**src/rtl/pcf8574_target_pkg.sv**
```systemverilog
// Shared types for the PCF8574 I2C target: FSM states and bit-counter width.
package pcf8574_target_pkg;

  localparam int CNT_W = 3;

  typedef enum logic [2:0] {
    ST_IDLE,
    ST_ADDR,
    ST_ADDR_ACK,
    ST_WR_DATA,
    ST_WR_ACK,
    ST_RD_DATA,
    ST_RD_ACK,
    ST_IGNORE
  } state_t;

endpackage

```
**src/rtl/i2c_line_cond.sv**
```systemverilog
// Conditions one raw I2C line: 2-flop synchronizer, stability filter and
// one-cycle rise/fall pulses registered together with the filtered level.
module i2c_line_cond #(
  parameter int FILTER = 3
) (
  input  logic clk,
  input  logic rst_n,
  input  logic line_in,
  output logic level,
  output logic rise,
  output logic fall
);

  localparam int CW = (FILTER > 1) ? $clog2(FILTER) : 1;
  localparam logic [CW-1:0] CNT_MAX = CW'(FILTER - 1);

  logic [1:0]    sync;
  logic [CW-1:0] cnt;

  // Idle bus lines are high, so the conditioned level starts high.
  always_ff @(posedge clk or negedge rst_n) begin
    if (!rst_n) begin
      sync  <= 2'b11;
      level <= 1'b1;
      cnt   <= '0;
      rise  <= 1'b0;
      fall  <= 1'b0;
    end else begin
      sync <= {sync[0], line_in};
      rise <= 1'b0;
      fall <= 1'b0;
      if (sync[1] == level) begin
        cnt <= '0;
      end else if (cnt == CNT_MAX) begin
        level <= sync[1];
        rise  <= sync[1];
        fall  <= ~sync[1];
        cnt   <= '0;
      end else begin
        cnt <= cnt + 1'b1;
      end
    end
  end

endmodule

```
**src/rtl/pcf8574_target.sv**
```systemverilog
// I2C target emulating a PCF8574 8-bit port expander: writes drive port_out,
// reads return a snapshot of port_in.
module pcf8574_target
  import pcf8574_target_pkg::*;
#(
  parameter logic [7:0] ADDR   = 8'h40,
  parameter int         FILTER = 3
) (
  input  logic       clk,
  input  logic       rst_n,
  input  logic       scl_in,
  input  logic       sda_in,
  output logic       sda_oe,
  input  logic [7:0] port_in,
  output logic [7:0] port_out,
  output logic       write_strobe,
  output logic       read_strobe,
  output logic       busy
);

  logic scl_lvl, scl_rise, scl_fall;
  logic sda_lvl, sda_rise, sda_fall;
  logic start_det, stop_det;

  state_t           state;
  logic [7:0]       shreg;
  logic [CNT_W-1:0] bit_cnt;
  logic             byte_full;

  i2c_line_cond #(.FILTER(FILTER)) u_scl (
    .clk     (clk),
    .rst_n   (rst_n),
    .line_in (scl_in),
    .level   (scl_lvl),
    .rise    (scl_rise),
    .fall    (scl_fall)
  );

  i2c_line_cond #(.FILTER(FILTER)) u_sda (
    .clk     (clk),
    .rst_n   (rst_n),
    .line_in (sda_in),
    .level   (sda_lvl),
    .rise    (sda_rise),
    .fall    (sda_fall)
  );

  assign start_det = sda_fall & scl_lvl;
  assign stop_det  = sda_rise & scl_lvl;

  // The 3-bit counter wraps to 0 after eight bits, so byte_full marks a
  // completed byte and keeps the post-START SCL fall from looking like one.
  always_ff @(posedge clk or negedge rst_n) begin
    if (!rst_n) begin
      state        <= ST_IDLE;
      shreg        <= '0;
      bit_cnt      <= '0;
      byte_full    <= 1'b0;
      sda_oe       <= 1'b0;
      port_out     <= 8'hFF;
      write_strobe <= 1'b0;
      read_strobe  <= 1'b0;
      busy         <= 1'b0;
    end else begin
      write_strobe <= 1'b0;
      read_strobe  <= 1'b0;
      if (stop_det) begin
        state     <= ST_IDLE;
        sda_oe    <= 1'b0;
        busy      <= 1'b0;
        byte_full <= 1'b0;
      end else if (start_det) begin
        state     <= ST_ADDR;
        bit_cnt   <= '0;
        byte_full <= 1'b0;
        sda_oe    <= 1'b0;
        busy      <= 1'b1;
      end else begin
        case (state)
          ST_ADDR, ST_WR_DATA: begin
            if (scl_rise) begin
              shreg   <= {shreg[6:0], sda_lvl};
              bit_cnt <= bit_cnt + 1'b1;
              if (&bit_cnt) byte_full <= 1'b1;
            end else if (scl_fall && byte_full) begin
              byte_full <= 1'b0;
              if (state == ST_WR_DATA) begin
                sda_oe <= 1'b1;
                state  <= ST_WR_ACK;
              end else if (shreg[7:1] == ADDR[7:1]) begin
                sda_oe <= 1'b1;
                state  <= ST_ADDR_ACK;
              end else begin
                state <= ST_IGNORE;
              end
            end
          end
          ST_ADDR_ACK: begin
            if (scl_fall) begin
              bit_cnt <= '0;
              if (shreg[0]) begin
                shreg       <= port_in;
                read_strobe <= 1'b1;
                sda_oe      <= ~port_in[7];
                state       <= ST_RD_DATA;
              end else begin
                sda_oe <= 1'b0;
                state  <= ST_WR_DATA;
              end
            end
          end
          ST_WR_ACK: begin
            if (scl_fall) begin
              port_out     <= shreg;
              write_strobe <= 1'b1;
              sda_oe       <= 1'b0;
              bit_cnt      <= '0;
              state        <= ST_WR_DATA;
            end
          end
          ST_RD_DATA: begin
            if (scl_rise) begin
              bit_cnt <= bit_cnt + 1'b1;
              if (&bit_cnt) byte_full <= 1'b1;
            end else if (scl_fall) begin
              if (byte_full) begin
                byte_full <= 1'b0;
                sda_oe    <= 1'b0;
                state     <= ST_RD_ACK;
              end else begin
                shreg  <= {shreg[6:0], 1'b0};
                sda_oe <= ~shreg[6];
              end
            end
          end
          ST_RD_ACK: begin
            // A NACK ends the read; an ACK reloads port_in on the following fall.
            if (scl_rise && sda_lvl) begin
              state <= ST_IGNORE;
            end else if (scl_fall) begin
              shreg       <= port_in;
              read_strobe <= 1'b1;
              sda_oe      <= ~port_in[7];
              bit_cnt     <= '0;
              state       <= ST_RD_DATA;
            end
          end
          default: begin
            sda_oe <= 1'b0;
          end
        endcase
      end
    end
  end

endmodule

```
**config.mk**
```make
export PLATFORM = ihp-sg13g2
export DESIGN_NAME = pcf8574_target
export DESIGN_NICKNAME = d
export VERILOG_FILES = /design/src/rtl/pcf8574_target_pkg.sv /design/src/rtl/i2c_line_cond.sv /design/src/rtl/pcf8574_target.sv
export SDC_FILE = /design/constraint.sdc
export NUM_CORES = 1
export LEC_CHECK = 0
export CAP_MARGIN = 5
export CORE_MARGIN = 25
export CORE_UTILIZATION = 57
export CTS_BUF_LIST = sg13g2_buf_2
export DETAILED_ROUTE_END_ITERATION = 8
export DONT_BUFFER_PORTS = 1
export PLACE_DENSITY = 0.76
export SYNTH_ARGS = -nofsm -noshare
export SYNTH_HDL_FRONTEND = slang
export SYNTH_SLANG_ARGS = --single-unit
export TNS_END_PERCENT = 20
```
**constraint.sdc**
```tcl
create_clock -name clk -period 1.13 [get_ports clk]
set_input_delay 0.1695 -clock clk [delete_from_list [all_inputs] [get_ports clk]]
set_output_delay 0.1695 -clock clk [all_outputs]
set_load 0.02 [all_outputs]
```
Word level (Yosys, flattened, before mapping)

Cells that the tools add are included.

Register bits after elaboration: 41

$add $sub $neg: 3
Equal/unequal tests: 34
Multiplexer cells: 75
Bitwise gates (word level): 10
Reductions and logical operators: 20

Operator list:

| operator           | number |
|---|---|
| $mux 8             | 8 |
| $mux 3             | 18 |
| $mux 1             | 39 |
| $pmux 8 s4         | 1 |
| $ne 4x4->1 const B | 5 |
| $reduce_and 9->1   | 2 |
| $ne 4x3->1 const B | 4 |
| $pmux 3 s5         | 1 |
| $reduce_bool 4->1  | 3 |
| $reduce_and 11->1  | 1 |
| $ne 5x4->1 const B | 2 |
| $reduce_and 10->1  | 1 |
| $eq 3x3->1 const B | 3 |
| $pmux 3 s3         | 1 |
| $mux 2             | 4 |
| $ne 2x1->1 const B | 4 |
| $ne 2x2->1 const B | 4 |
| $not 1->1          | 8 |
| $reduce_and 4->1   | 2 |
| $eq 7x6->1 const B | 1 |
| $reduce_bool 7->1  | 1 |
| $eq 3x2->1 const B | 2 |
| $reduce_and 3->1   | 2 |
| $ne 5x3->1 const B | 1 |
| other kinds (16)   | 24 |

Depth between registers and ports, before layout

Gate-level depths: netlist (run 1).

Depth in word-level cells: 8
Mapped depth: 7
Depth with buffers taken out: 5

Modules after synthesis

A second synthesis (run 1) with hierarchy kept.

Cell total of the unflattened synthesis: 223
Area total of the unflattened synthesis: 3701.0 um^2

Modules (own cells, without submodules):

| module         | instances | cells an instance | area an instance (um^2) | seq. area each (um^2) |
|---|---|---|---|---|
| pcf8574_target | 1         | 187               | 2804.7                  | 1322.7 |
| i2c_line_cond  | 2         | 18                | 448.2                   | 342.9 |

Worst setup path after synthesis (run 1)

OpenSTA, ideal clock, no wires.

Path type: flip-flop to flip-flop
Start: register u_scl.fall
End: register shreg[6]
Data arrival time: 1.117 ns
Path slack: -0.109 ns
Cell stages (with the launch flop): 6
Period minus slack after synthesis: 1.239 ns
Cell sequence: dfrbpq_1 > inv_1 > nor4_2 > o21ai_1 > nor4_2 > mux2_1

Cells in the longest elaborated chain, start to end: 2

RTL lines:

| element                         | RTL line              | RTL |
|---|---|---|
| start: declaration              | i2c_line_cond.sv:11   | `output logic fall` |
| start signal: assignment        | i2c_line_cond.sv:37   | `fall <= ~sync[1];` |
| $ne 2x1->1 (no line)            | -                     |  |
| $reduce_and 11->1 (no line) (*) | -                     |  |
| end signal: assignment          | pcf8574_target.sv:82  | `shreg <= {shreg[6:0], sda_lvl};` |
| end signal: assignment          | pcf8574_target.sv:102 | `shreg <= port_in;` |
| end signal: assignment          | pcf8574_target.sv:131 | `shreg <= {shreg[6:0], 1'b0};` |
| end: declaration                | pcf8574_target.sv:26  | `logic [7:0] shreg;` |

Every way passes the cells marked *; elsewhere a longest branch is shown, timed or not.
A chain may end at the register's enable or synchronous reset.

Worst setup path in the final report (run 1)

Start: register u_scl.fall
End: register state[2]

Cells in the longest elaborated chain, start to end: 3

RTL lines:

| element                        | RTL line             | RTL |
|---|---|---|
| $logic_and 1x1->1              | pcf8574_target.sv:85 | `end else if (scl_fall && byte_full) begin` |
| $ne 4x4->1 (no line)           | -                    |  |
| $reduce_and 9->1 (no line) (*) | -                    |  |
| end signal: assignment         | pcf8574_target.sv:89 | `state <= ST_WR_ACK;` |
| end signal: assignment         | pcf8574_target.sv:92 | `state <= ST_ADDR_ACK;` |
| end signal: assignment         | pcf8574_target.sv:94 | `state <= ST_IGNORE;` |
| end: declaration               | pcf8574_target.sv:25 | `state_t state;` |

Marks and branches as above.

==> results of run 1 <==
sequential cells by signal (all words and copies together) (netlist names), 2 cells and up:
register and count:
state 3, u_scl.cnt 2, shreg 8, u_sda.cnt 2, u_sda.sync 2, u_scl.sync 2
bit_cnt 3, port_out 8
placed cells by master, fill, tap and decap left out:
cell type,n
a21o_1,4
a21oi_1,17
a21oi_2,1
a221oi_1,4
a22oi_1,10
and2_1,5
and4_1,2
buf_1,26
buf_2,18
buf_4,1
buf_8,4
dfrbpq_1,37
dfrbpq_2,4
dlygate4sd3_1,5
inv_1,31
inv_2,1
mux2_1,11
nand2_1,13
nand2b_1,9
nand2b_2,2
nand3_1,2
nand3b_1,2
nand4_1,2
nor2_1,22
nor2_2,2
nor2b_1,9
nor3_1,8
nor3_2,2
nor4_2,3
o21ai_1,11
or2_1,2
routing by layer:
| metal | up-vias | track usage | routed length (µm) |
|---|---|---|---|
| Metal3 | 79 | 0.08170 | 2817 |
| Metal5 | - | 0 | 12 |
| Metal4 | 2 | 0.001058 | 495 |
| Metal1 | 870 | - | - |
| Metal2 | 842 | 0.1373 | 3599 |
through the flow:
| stage | setup slack, ns | setup TNS, ns | hold WS (ns) | utilization | cells |
|---|---|---|---|---|---|
| 5_1_grt | -0.1467 | -0.9396 | 0.08450 | 0.7042 | 270 |
| 3_5_place_dp | -0.04657 | -0.09869 | 0.1866 | 0.6412 | 239 |
| 4_1_cts | -0.03020 | -0.03443 | 0.01368 | 0.6709 | 259 |
| 2_1_floorplan | -0.01156 | -0.08044 | 0.1836 | - | 216 |
| 6_report | -0.08180 | -0.1913 | 0.1147 | 0.7042 | 270 |
| 3_3_place_gp | 0.03288 | 0 | 0.1850 | 0.6412 | 239 |
cell type report:
cell class / instances / area share
Multi-Input combinational cell: 143 / 0.3515
Clock inverter: 7 / 0.009036
Inverter: 25 / 0.03270
Timing Repair Buffer: 45 / 0.1093
Sequential cell: 41 / 0.4781
Clock buffer: 9 / 0.01936
power by group:
part / internal [mW] / total, mW / switching, mW
Sequential: 2.52 / 2.74 / 0.221
Clock: 0.176 / 0.511 / 0.335
Combinational: 0.888 / 1.84 / 0.954
Total: 3.58 / 5.09 / 1.51
final timing paths:
kind                                               from                 endpoint  slack (ns)
worst max-delay path               u_scl.fall$_DFF_PN0_     state[2]$_DFFE_PN0P_       -0.08
worst min-delay path                         port_in[6]     shreg[6]$_DFFE_PN0P_        0.11
worst max register to register     u_scl.fall$_DFF_PN0_     state[2]$_DFFE_PN0P_       -0.08
worst min register to register  u_scl.sync[0]$_DFF_PN1_  u_scl.sync[1]$_DFF_PN1_        0.20
max in group asynchronous                         rst_n  u_scl.sync[1]$_DFF_PN1_        0.29
min in group asynchronous                         rst_n     shreg[6]$_DFFE_PN0P_        0.62
tightest hold or removal path, stage by stage:
cell and delay (ns):
a22oi_1 0.04, inv_1 0.03, mux2_1 0.08
what timing repair did:
action / in CTS / in global routing
endpoints found under the setup margin: 7 / 24
hold buffers: 2 / 3
setup buffers: 2 / 8
pin swaps: 1 / 6
hold endpoints to repair: 2 / 17
resized for setup: 2 / 19
cell families after synthesis:
group	count (synthesis)
and+or+nand+nor	85
buffers and inverters	32
DFF	41
AOI/OAI and AO/OA	47
muxes	11
==> results.txt, run 1 <==
----------------------------------------------------
[Power]
  Largest voltage drop on the vdd net ... just over 9 mV
  Post-layout total power ... a little over 5 mW
  Power density over the cells ... between 1000 and 1500 nW/µm²
  Total leakage power ... between 100 and 150 nW

[Detailed routing]
  Via/cell ratio ... 6.641
  Post-DR wirelength/cell ... approximately 26 µm
  Total number of vias ... around 1800
  WL final ... between 6000 and 7000 µm
  1st-iter DRT viols ... 147
  Remaining antenna violation count after routing ... 0
  Remaining design rule violation count ... 0
  Detailed-router iteration count before antenna repair ... 4

[Critical path]
  Endpoint type of the worst setup path ... flip-flop
  Depth of the critical timing path with buffers and inverters included ... 6
  Kind of cell adding the most delay to the critical path ... compound AO/OA/AOI/OAI gates
  Critical setup path kind ... flip-flop to flip-flop
  Startpoint kind of the worst setup timing path ... flip-flop
  Endpoint arrival time on the critical path ... around 1.3 ns
  Critical Path, Cell by Cell ... nor2b_1, o21ai_1, a221oi_1, buf_2, nand3b_1, a21oi_1
  Cell depth of the worst flop-to-flop path ... 6
  Max FO, Critical Path ... 7
  Count of buffer and inverter cells on the critical path ... 1
  Req. time, crit path ... 1.26 ns
  Slowest cell on the critical path ... dfrbpq_2
  Slowest cell delay on critical path ... around 0.24 ns

[Clock network]
  Maximum number of buffers from clock root to sink ... 2
  Inserted Clock Buffers ... 9
  Root buffer selected by CTS ... buf_2
  Source-to-sink clock delay at the later pin of the worst-skew pair ... between 0.2 and 0.3 ns
  # clock sinks ... 41
  CTS tree ... done
  CTS H-tree lvls ... 3
  Clock-pin transition on the worst setup and hold timing paths ... approximately 0.080 ns

[STA]
  Clock period minus worst slack ... approximately 1.2 ns
  Final setup slack of the worst path ... -0.08180 ns
  Slew headroom ... 0.8127
  Transition at the pin with the smallest max-transition slack ... 0.4696 ns
  Achievable frequency ... ~0.83 GHz
  Pins over their fanout limit ... 3
  Post-route fraction of the period consumed by the critical path ... 1.072
  Unrepaired setup endpoints after global routing ... yes
  Setup Skew ... around 0.014 ns
  Finish-stage setup viols ... 4
  Pins Over Slew Limit ... 0
  Final hold violations ... 0

[Global route]
  Global-route usage over all layers ... 0.05341
  First-pass GRT wire length ... 10480 µm
  GR Overflow Total ... 0
  Pin count of the biggest net entering global routing ... 42
  Initial antenna violation count ... 0
  Number of global-route vias before repair ... between 1500 and 2000

[Logic synthesis]
  Post-synthesis compound-gate area fraction ... 0.1314
  Leading cell types by total area after synthesis ... dfrbpq_1, mux2_1, nor2_1
  Most frequent cells after synthesis ... dfrbpq_1, inv_1, nor2_1, a21oi_1, nand2_1
  Count of yosys warnings during synthesis ... 1
  Number of nets produced by synthesis ... between 200 and 250
  Post-synthesis sequential element count ... between 40 and 50
  Most frequently used flop master after synthesis ... dfrbpq_1
  Fraction of synthesized area in multiplexers ... 0.05460
  Top cell type's share of synthesized area ... 0.5494
  Syn avg cell area ... 16.93 µm²
  Parity-gate share of the synthesized area counting xor and xnor cells ... 0
  Most instantiated library cell after synthesis ... dfrbpq_1
  Combinational family with the most area after synthesis ... simple AND/OR/NAND/NOR gates
  Distinct cell type count after synthesis ... 24
  Cell count after synthesis ... between 200 and 250
  Sequential share of the synthesized area ... 0.5494
  Simple-gate area share of the yosys netlist ... 0.2114
  Largest area contributor in the netlist ... dfrbpq_1
  Post-synthesis cell area ... about 3700 µm²

[Final layout]
  Area of all placed cells without fillers ... ~4200 µm²
  Register area ... ~2000 µm²
  Net count, final ... 277
  Combined area of the multi-input logic cells ... about 1500 µm²
  Share of final-layout standard cells stronger than drive strength 1 ... 0.1407
  Fill cells ... 274
  Syn-to-layout area delta ... 15.34%
  Antenna Diode Count ... 0

[Floorplanning]
  Std-Cell Rows ... 20
  Tap cell instance count ... 0
  Area of the placeable core ... 5988 µm²
  Initial Util ... 0.6106
  Die area ... around 17000 µm²
  Chip Height ... between 100 and 150 µm
  X dimension of the die ... approximately 130 µm
  Top-level I/O count ... 24

[Flow run]
  Max-capacitance violation count ... 0

[Placement]
  Number of buffers inserted by port buffering ... 0
  Detailed placement HPWL ... between 4000 and 5000 µm
  Post-DP Area ... 3839 µm²
  Placer congestion estimate ... between 0.5 and 0.6

[Status]
  Run status ... finished, violations left
  Failing checks ... fanout limit, setup timing

[Min path]
  Hold path depth ... 3
  Class of the tightest hold or removal check ... input pin to flip-flop

----------------------------------------------------
(Power assumes the default switching activity.)
==> inputs of run 2 (changes only) <==
--- a/config.mk
+++ b/config.mk
@@ -6,11 +6,11 @@
 export NUM_CORES = 1
 export LEC_CHECK = 0
+export BUFFER_PORTS_ARGS = -buffer_cell sg13g2_buf_2
 export CAP_MARGIN = 5
 export CORE_MARGIN = 25
-export CORE_UTILIZATION = 57
+export CORE_UTILIZATION = 58
 export CTS_BUF_LIST = sg13g2_buf_2
 export DETAILED_ROUTE_END_ITERATION = 8
-export DONT_BUFFER_PORTS = 1
-export PLACE_DENSITY = 0.76
+export PLACE_DENSITY = 0.79
 export SYNTH_ARGS = -nofsm -noshare
 export SYNTH_HDL_FRONTEND = slang
==> constraint.sdc (replaced) <==
create_clock -name clk -period 1.5 [get_ports clk]
set_input_delay 0.225 -clock clk [delete_from_list [all_inputs] [get_ports clk]]
set_output_delay 0.225 -clock clk [all_outputs]
set_load 0.1 [all_outputs]
==> results.txt, run 2 (synthesis results as in run 1) <==
----------------------------------------------------
[Status]
  Run status ... completed

[STA]
  Setup Skew ... 0.01046 ns (-0.003859 ns)
  Transition at the pin with the smallest max-transition slack ... 0.3608 ns (-0.1088 ns)
  Finish-stage setup viols ... 0 (-4)
  Post-route fraction of the period consumed by the critical path ... 0.9035 (-0.1689)
  Clock period minus worst slack ... 1.355 ns (+0.1434 ns)
  Final hold violations ... 0 (unchanged)
  Final setup slack of the worst path ... 0.1448 ns (+0.2266 ns)
  Unrepaired setup endpoints after global routing ... no
  Slew headroom ... 0.8561 (+0.04338)
  Pins Over Slew Limit ... 0 (unchanged)
  TNS Setup ... 0 ns (+0.1913 ns)
  Pins over their fanout limit ... 0 (-3)
  Achievable frequency ... 0.7379 GHz (-11%)
  Hold Worst Slack ... 0.06869 ns (-0.04601 ns)

[Critical path]
  Reg-to-reg endpoint ... shreg[6]$_DFFE_PN0P_
  Count of buffer and inverter cells on the critical path ... 3 (+2)
  Critical Path, Cell by Cell ... buf_1, buf_1, nor2_1, nor2b_1, nor4_2, buf_8, mux2_1
  Slowest cell on the critical path ... dfrbpq_1
  Critical setup path kind ... flip-flop to flip-flop
  Cell depth of the worst flop-to-flop path ... 7 (+1)
  Endpoint arrival time on the critical path ... 1.50 ns (+0.16 ns)
  Endpoint type of the worst setup path ... flip-flop
  Req. time, crit path ... 1.65 ns (+0.39 ns)
  Slack of the worst reg-to-reg path ... 0.14 ns (+0.23 ns)
  Slowest cell delay on critical path ... 0.25 ns (about the same)
  Launch instance of the worst register-to-register path ... state[2]$_DFFE_PN0P_
  Dominant cell type by count on the critical path ... buf_1
  Kind of cell adding the most delay to the critical path ... buffers and inverters
  Startpoint kind of the worst setup timing path ... flip-flop
  Max FO, Critical Path ... 7 (unchanged)

[Final layout]
  Syn-to-layout area delta ... 11.41%
  Most common cell after layout, fill and taps aside ... dfrbpq_1
  Commonest cells after routing, fill and taps aside ... dfrbpq_1, inv_1, buf_2
  Share of final-layout standard cells stronger than drive strength 1 ... 0.1429 (+0.002116)
  Fill cells ... 288 (+5.1%)
  Net count, final ... 273 (-1.4%)
  Leading registers by flop count ... port_out x8, shreg x8
  Antenna Diode Count ... 0 (unchanged)
  Area of all placed cells without fillers ... 4073 µm² (-3.4%)

[Min path]
  Hold EP ... u_sda.sync[0]$_DFF_PN1_
  Worst hold path startpoint ... sda_in
  Class of the tightest hold or removal check ... input pin to flip-flop
  Hold path depth ... 2 (-1)

[Clock network]
  CTS tree ... done
  Number of hold buffers added after cts ... 0 (-2)
  CTS H-tree lvls ... 3 (unchanged)
  Inserted Clock Buffers ... 9 (unchanged)
  Root buffer selected by CTS ... buf_2
  # clock sinks ... 41 (unchanged)
  Number of gates resized after cts ... 0 (-2)
  Clock-pin transition on the worst setup and hold timing paths ... 0.06 ns (-0.02 ns)
  Source-to-sink clock delay at the later pin of the worst-skew pair ... 0.26 ns (about the same)
  Maximum number of buffers from clock root to sink ... 2 (unchanged)

[Power]
  Largest voltage drop on the vdd net ... 7.707 mV (-16%)
  Total leakage power ... 139.4 nW (+2.5%)
  Power density over the cells ... 925.5 nW/µm² (-23%)

[Global route]
  GR Overflow Total ... 0 (unchanged)
  Initial antenna violation count ... 0 (unchanged)
  Number of global-route vias before repair ... 1644 (-4.8%)
  Global-route usage over all layers ... 0.05425 (+0.0008346)
  Pin count of the biggest net entering global routing ... 9 (-79%)
  First-pass GRT wire length ... 9835 µm (-6.2%)

[Detailed routing]
  Remaining antenna violation count after routing ... 0 (unchanged)
  Via/cell ratio ... 5.996 (-9.7%)
  WL final ... 5956 µm (-14%)
  Total number of vias ... 1595 (-11%)
  Wire length the detailed router placed on Metal2 ... 3123 µm (-13%)
  Wire length on Metal3 ... 2575 µm (-8.6%)
  Metal4 Routed Length ... 256 µm (-48%)
  Post-DR wirelength/cell ... 22.39 µm (-13%)
  Remaining design rule violation count ... 0 (unchanged)
  Detailed-router iteration count before antenna repair ... 4 (unchanged)
  1st-iter DRT viols ... 99 (-33%)

[Placement]
  Placer congestion estimate ... 0.4968 (-0.90%)
  Number of buffers inserted by port buffering ... 23 (+23)
  Post-DP Area ... 3930 µm² (+2.4%)
  Detailed placement HPWL ... 4556 µm (-1.2%)
  Placement-stage worst setup slack ... 0.009419 ns (+0.05598 ns)

[Floorplanning]
  Initial Util ... 0.6143 (+0.003723)
  Die area ... 16740 µm² (-1.1%)
  Std-Cell Rows ... 20 (unchanged)
  Tap cell instance count ... 0 (unchanged)
  Area of the placeable core ... 5951 µm² (-0.61%)
  X dimension of the die ... 129.4 µm (-0.53%)
  Chip Height ... 129.4 µm (-0.53%)
  Top-level I/O count ... 24 (unchanged)

[Flow run]
  Max-capacitance violation count ... 0 (unchanged)

----------------------------------------------------
-- run 2: cell types whose count changed in the layout (fill, tap and decap cells not counted), sizes merged --
cell / change
dlygate4sd3: -5
buf: +1
-- run 2: metrics by stage --
stage | utilization | total power, mW | std cells
2_1_floorplan | - | 3.113 | 216
3_3_place_gp | 0.6604 | 3.366 | 249
3_5_place_dp | 0.6604 | 3.388 | 249
4_1_cts | 0.6805 | 3.743 | 265
5_1_grt | 0.6845 | 3.985 | 266
6_report | 0.6845 | 3.770 | 266
-- run 2: metal layers --
| layer | vias up | part of all wire | GRT usage |
|---|---|---|---|
| Metal1 | 860 | - | - |
| Metal2 | 687 | 0.52 | 0.1300 |
| Metal3 | 48 | 0.43 | 0.09057 |
| Metal4 | 0 | 0.043 | 0.0008518 |
| Metal5 | - | 0 | 0 |
-- run 2: layout make-up --
class,instances,area [µm²],area share
inverter,25,136.1,0.03341
sequential,41,2009,0.4931
multi-input combinational,143,1453,0.3568
clock inverter,7,38.10,0.009354
timing repair buffer,41,355.6,0.08730
clock buffer,9,81.65,0.02004
-- run 2: worst max-delay path by stage --
stage / start / endpoint / depth (start not counted)
after floorplan: u_scl.fall$_DFF_PN0_ / shreg[6]$_DFFE_PN0P_ / 5
after global placement: state[2]$_DFFE_PN0P_ / shreg[3]$_DFFE_PN0P_ / 6
after detailed placement: state[2]$_DFFE_PN0P_ / shreg[7]$_DFFE_PN0P_ / 6
after CTS: state[2]$_DFFE_PN0P_ / shreg[7]$_DFFE_PN0P_ / 6
after global routing: state[2]$_DFFE_PN0P_ / shreg[6]$_DFFE_PN0P_ / 7
final: state[2]$_DFFE_PN0P_ / shreg[6]$_DFFE_PN0P_ / 7
-- run 2: power breakdown --
group	internal [mW]	switching, mW
logic	0.567	0.770
registers	1.89	0.170
clock network	0.132	0.237
total	2.59	1.18
-- run 2: timing repair --
| item | in CTS | in global routing |
|---|---|---|
| setup endpoints to repair | 0 | 7 |
| endpoints found under the hold margin | 0 | 0 |
| setup buffers | 0 | 1 |
==> inputs of run 3 (changes only) <==
- clock period: 1.5 -> 1.66 ns (I/O delays scaled with it)
==> results.txt, run 3 (synthesis results as in run 1) <==
----------------------------------------------------
[Min path]
  Hold EP ... u_sda.sync[0]$_DFF_PN1_
  Hold path depth ... 2 (unchanged)
  Class of the tightest hold or removal check ... input pin to flip-flop
  Worst hold path startpoint ... sda_in

[Power]
  Reg power frac ... 0.547 (about the same)
  Clock network fraction of design power ... 0.100 (+0.002)
  Power density over the cells ... 843.3 nW/µm² (-8.9%)
  Switching power of the nets ... 1.088 mW (-7.6%)
  Share of total power consumed by net switching ... 0.3195 (+0.007137)
  Power share of the combinational group ... 0.353 (-0.002)
  Total leakage power ... 140.5 nW (+0.74%)
  Largest voltage drop on the vdd net ... 9.426 mV (+22%)
  Cell-internal power ... 2.317 mW (-11%)

[Floorplanning]
  X dimension of the die ... 129.4 µm (unchanged)
  Die area ... 16740 µm² (unchanged)
  Initial Util ... 0.6143 (unchanged)
  Std-Cell Rows ... 20 (unchanged)
  Area of the placeable core ... 5951 µm² (unchanged)
  Top-level I/O count ... 24 (unchanged)
  Tap cell instance count ... 0 (unchanged)
  Chip Height ... 129.4 µm (unchanged)

[Clock network]
  Number of hold buffers added after cts ... 0 (unchanged)
  Maximum number of buffers from clock root to sink ... 2 (unchanged)
  Inserted Clock Buffers ... 9 (unchanged)
  Post-CTS setup buffer count ... 0 (unchanged)
  Root buffer selected by CTS ... buf_2
  # clock sinks ... 41 (unchanged)
  Clock-pin transition on the worst setup and hold timing paths ... 0.06 ns (about the same)
  Source-to-sink clock delay at the later pin of the worst-skew pair ... 0.26 ns (about the same)
  Number of gates resized after cts ... 0 (unchanged)
  CTS H-tree lvls ... 3 (unchanged)
  CTS tree ... done

[Detailed routing]
  Total number of vias ... 1612 (+1.1%)
  Via/cell ratio ... 6.129 (+2.2%)
  1st-iter DRT viols ... 151 (+53%)
  Detailed-router iteration count before antenna repair ... 4 (unchanged)
  WL final ... 6114 µm (+2.7%)
  Remaining design rule violation count ... 0 (unchanged)
  Post-DR wirelength/cell ... 23.25 µm (+3.8%)
  Remaining antenna violation count after routing ... 0 (unchanged)

[STA]
  Final hold violations ... 0 (unchanged)
  Achievable frequency ... 0.6858 GHz (-7.1%)
  Setup Skew ... 0.01075 ns (+0.0002855 ns)
  Slew headroom ... 0.8180 (-0.03813)
  Unrepaired setup endpoints after global routing ... no
  Pins over their fanout limit ... 0 (unchanged)
  Clock period minus worst slack ... 1.458 ns (+0.1029 ns)
  Post-route fraction of the period consumed by the critical path ... 0.8784 (-0.02512)
  Pins Over Slew Limit ... 0 (unchanged)
  TNS Setup ... 0 ns (unchanged)
  Finish-stage setup viols ... 0 (unchanged)
  Transition at the pin with the smallest max-transition slack ... 0.4564 ns (+0.09560 ns)

[Status]
  Run status ... completed

[Critical path]
  Endpoint type of the worst setup path ... flip-flop
  Critical setup path kind ... flip-flop to flip-flop
  Reg-to-reg endpoint ... state[0]$_DFFE_PN0P_
  Cell depth of the worst flop-to-flop path ... 6 (-1)
  Req. time, crit path ... 1.79 ns (+0.14 ns)
  Dominant cell type by count on the critical path ... nor3_1
  Launch instance of the worst register-to-register path ... state[2]$_DFFE_PN0P_
  Max FO, Critical Path ... 8 (+1)
  Endpoint arrival time on the critical path ... 1.59 ns (+0.09 ns)
  Slowest cell on the critical path ... a221oi_1
  Startpoint kind of the worst setup timing path ... flip-flop
  Slowest cell delay on critical path ... 0.35 ns (+0.10 ns)
  Critical Path, Cell by Cell ... buf_2, nor3_1, nor3_1, a221oi_1, mux2_1, a21oi_1
  Slack of the worst reg-to-reg path ... 0.20 ns (+0.06 ns)

[Final layout]
  Finished Layout Cells ... 263 (-1.1%)
  Fill cells ... 285 (-1.0%)
  Commonest cells after routing, fill and taps aside ... dfrbpq_1, buf_2, inv_1
  Most common cell after layout, fill and taps aside ... dfrbpq_1
  Share of final-layout standard cells stronger than drive strength 1 ... 0.1445 (+0.001630)
  Antenna Diode Count ... 0 (unchanged)
  Share of the core filled with cells in the final layout ... 0.6784 (-0.006097)
  Combined area of the multi-input logic cells ... 1453 µm² (unchanged)
  Net count, final ... 270 (-1.1%)
  Leading registers by flop count ... port_out x8, shreg x8
  Syn-to-layout area delta ... 10.42%
  Register area ... 2009 µm² (unchanged)

[Global route]
  Pin count of the biggest net entering global routing ... 9 (unchanged)
  First-pass GRT wire length ... 9813 µm (-0.22%)
  Initial antenna violation count ... 0 (unchanged)
  GR Overflow Total ... 0 (unchanged)
  Global-route usage over all layers ... 0.05400 (-0.0002480)
  Number of global-route vias before repair ... 1627 (-1.0%)

[Placement]
  Placer congestion estimate ... 0.4947 (-0.42%)
  Detailed placement HPWL ... 4645 µm (+2.0%)
  Number of buffers inserted by port buffering ... 23 (unchanged)
  Dpl cells ... 247 (-0.80%)

[Flow run]
  Max-capacitance violation count ... 0 (unchanged)

----------------------------------------------------
[run 3: cell types whose count changed in the layout (fill, tap and decap cells not counted), sizes merged]
cell | previous run | this run
buf | 50 | 47
[run 3: worst max-delay path, delay by kind of cell (launching register included)]
| family | cells | cell delay (ns) |
|---|---|---|
| compound gates | 2 | 0.42 |
| buf+inv | 1 | 0.14 |
| flops | 1 | 0.26 |
| mux | 1 | 0.24 |
| simple gates | 2 | 0.29 |
[run 3: area by class of cell]
| class | instances | area share |
|---|---|---|
| clock inverter | 7 | 0.009438 |
| clock buffer | 9 | 0.02022 |
| inverter | 25 | 0.03371 |
| sequential | 41 | 0.4975 |
| multi-input combinational | 143 | 0.3600 |
| timing repair buffer | 38 | 0.07910 |
[run 3: worst max-delay path by stage]
stage | start | end | cells past startpoint
floorplan | u_scl.fall$_DFF_PN0_ | shreg[6]$_DFFE_PN0P_ | 5
global placement | state[2]$_DFFE_PN0P_ | state[0]$_DFFE_PN0P_ | 6
detailed placement | state[2]$_DFFE_PN0P_ | shreg[7]$_DFFE_PN0P_ | 6
CTS | state[2]$_DFFE_PN0P_ | state[0]$_DFFE_PN0P_ | 6
global route | state[2]$_DFFE_PN0P_ | state[0]$_DFFE_PN0P_ | 6
finish | state[2]$_DFFE_PN0P_ | state[0]$_DFFE_PN0P_ | 6
[run 3: routing by layer]
layer,up-vias,global-route usage,routed length (µm)
Metal4,0,0,232
Metal5,-,0,0
Metal1,855,-,-
Metal3,51,0.08379,2610
Metal2,706,0.1386,3271
[run 3: stage by stage]
| step | hold slack, ns | power, mW | instance area (µm²) | setup WS [ns] |
|---|---|---|---|---|
| 2_1_floorplan | 0.1836 | 2.813 | 3656 | 0.4210 |
| 3_3_place_gp | 0.1840 | 3.042 | 3917 | 0.2971 |
| 3_5_place_dp | 0.1918 | 3.072 | 3917 | 0.2582 |
| 4_1_cts | 0.08588 | 3.403 | 4037 | 0.2319 |
| 5_1_grt | 0.06425 | 3.582 | 4037 | 0.1113 |
| 6_report | 0.1003 | 3.404 | 4037 | 0.2019 |
[run 3: power by group through the flow]
stage / clock network [mW] / logic [mW] / registers, mW
2_1_floorplan: 0 / 0.892 / 1.92
3_3_place_gp: 0 / 1.16 / 1.88
3_5_place_dp: 0 / 1.19 / 1.89
4_1_cts: 0.351 / 1.19 / 1.86
5_1_grt: 0.391 / 1.31 / 1.88
6_report: 0.340 / 1.20 / 1.86
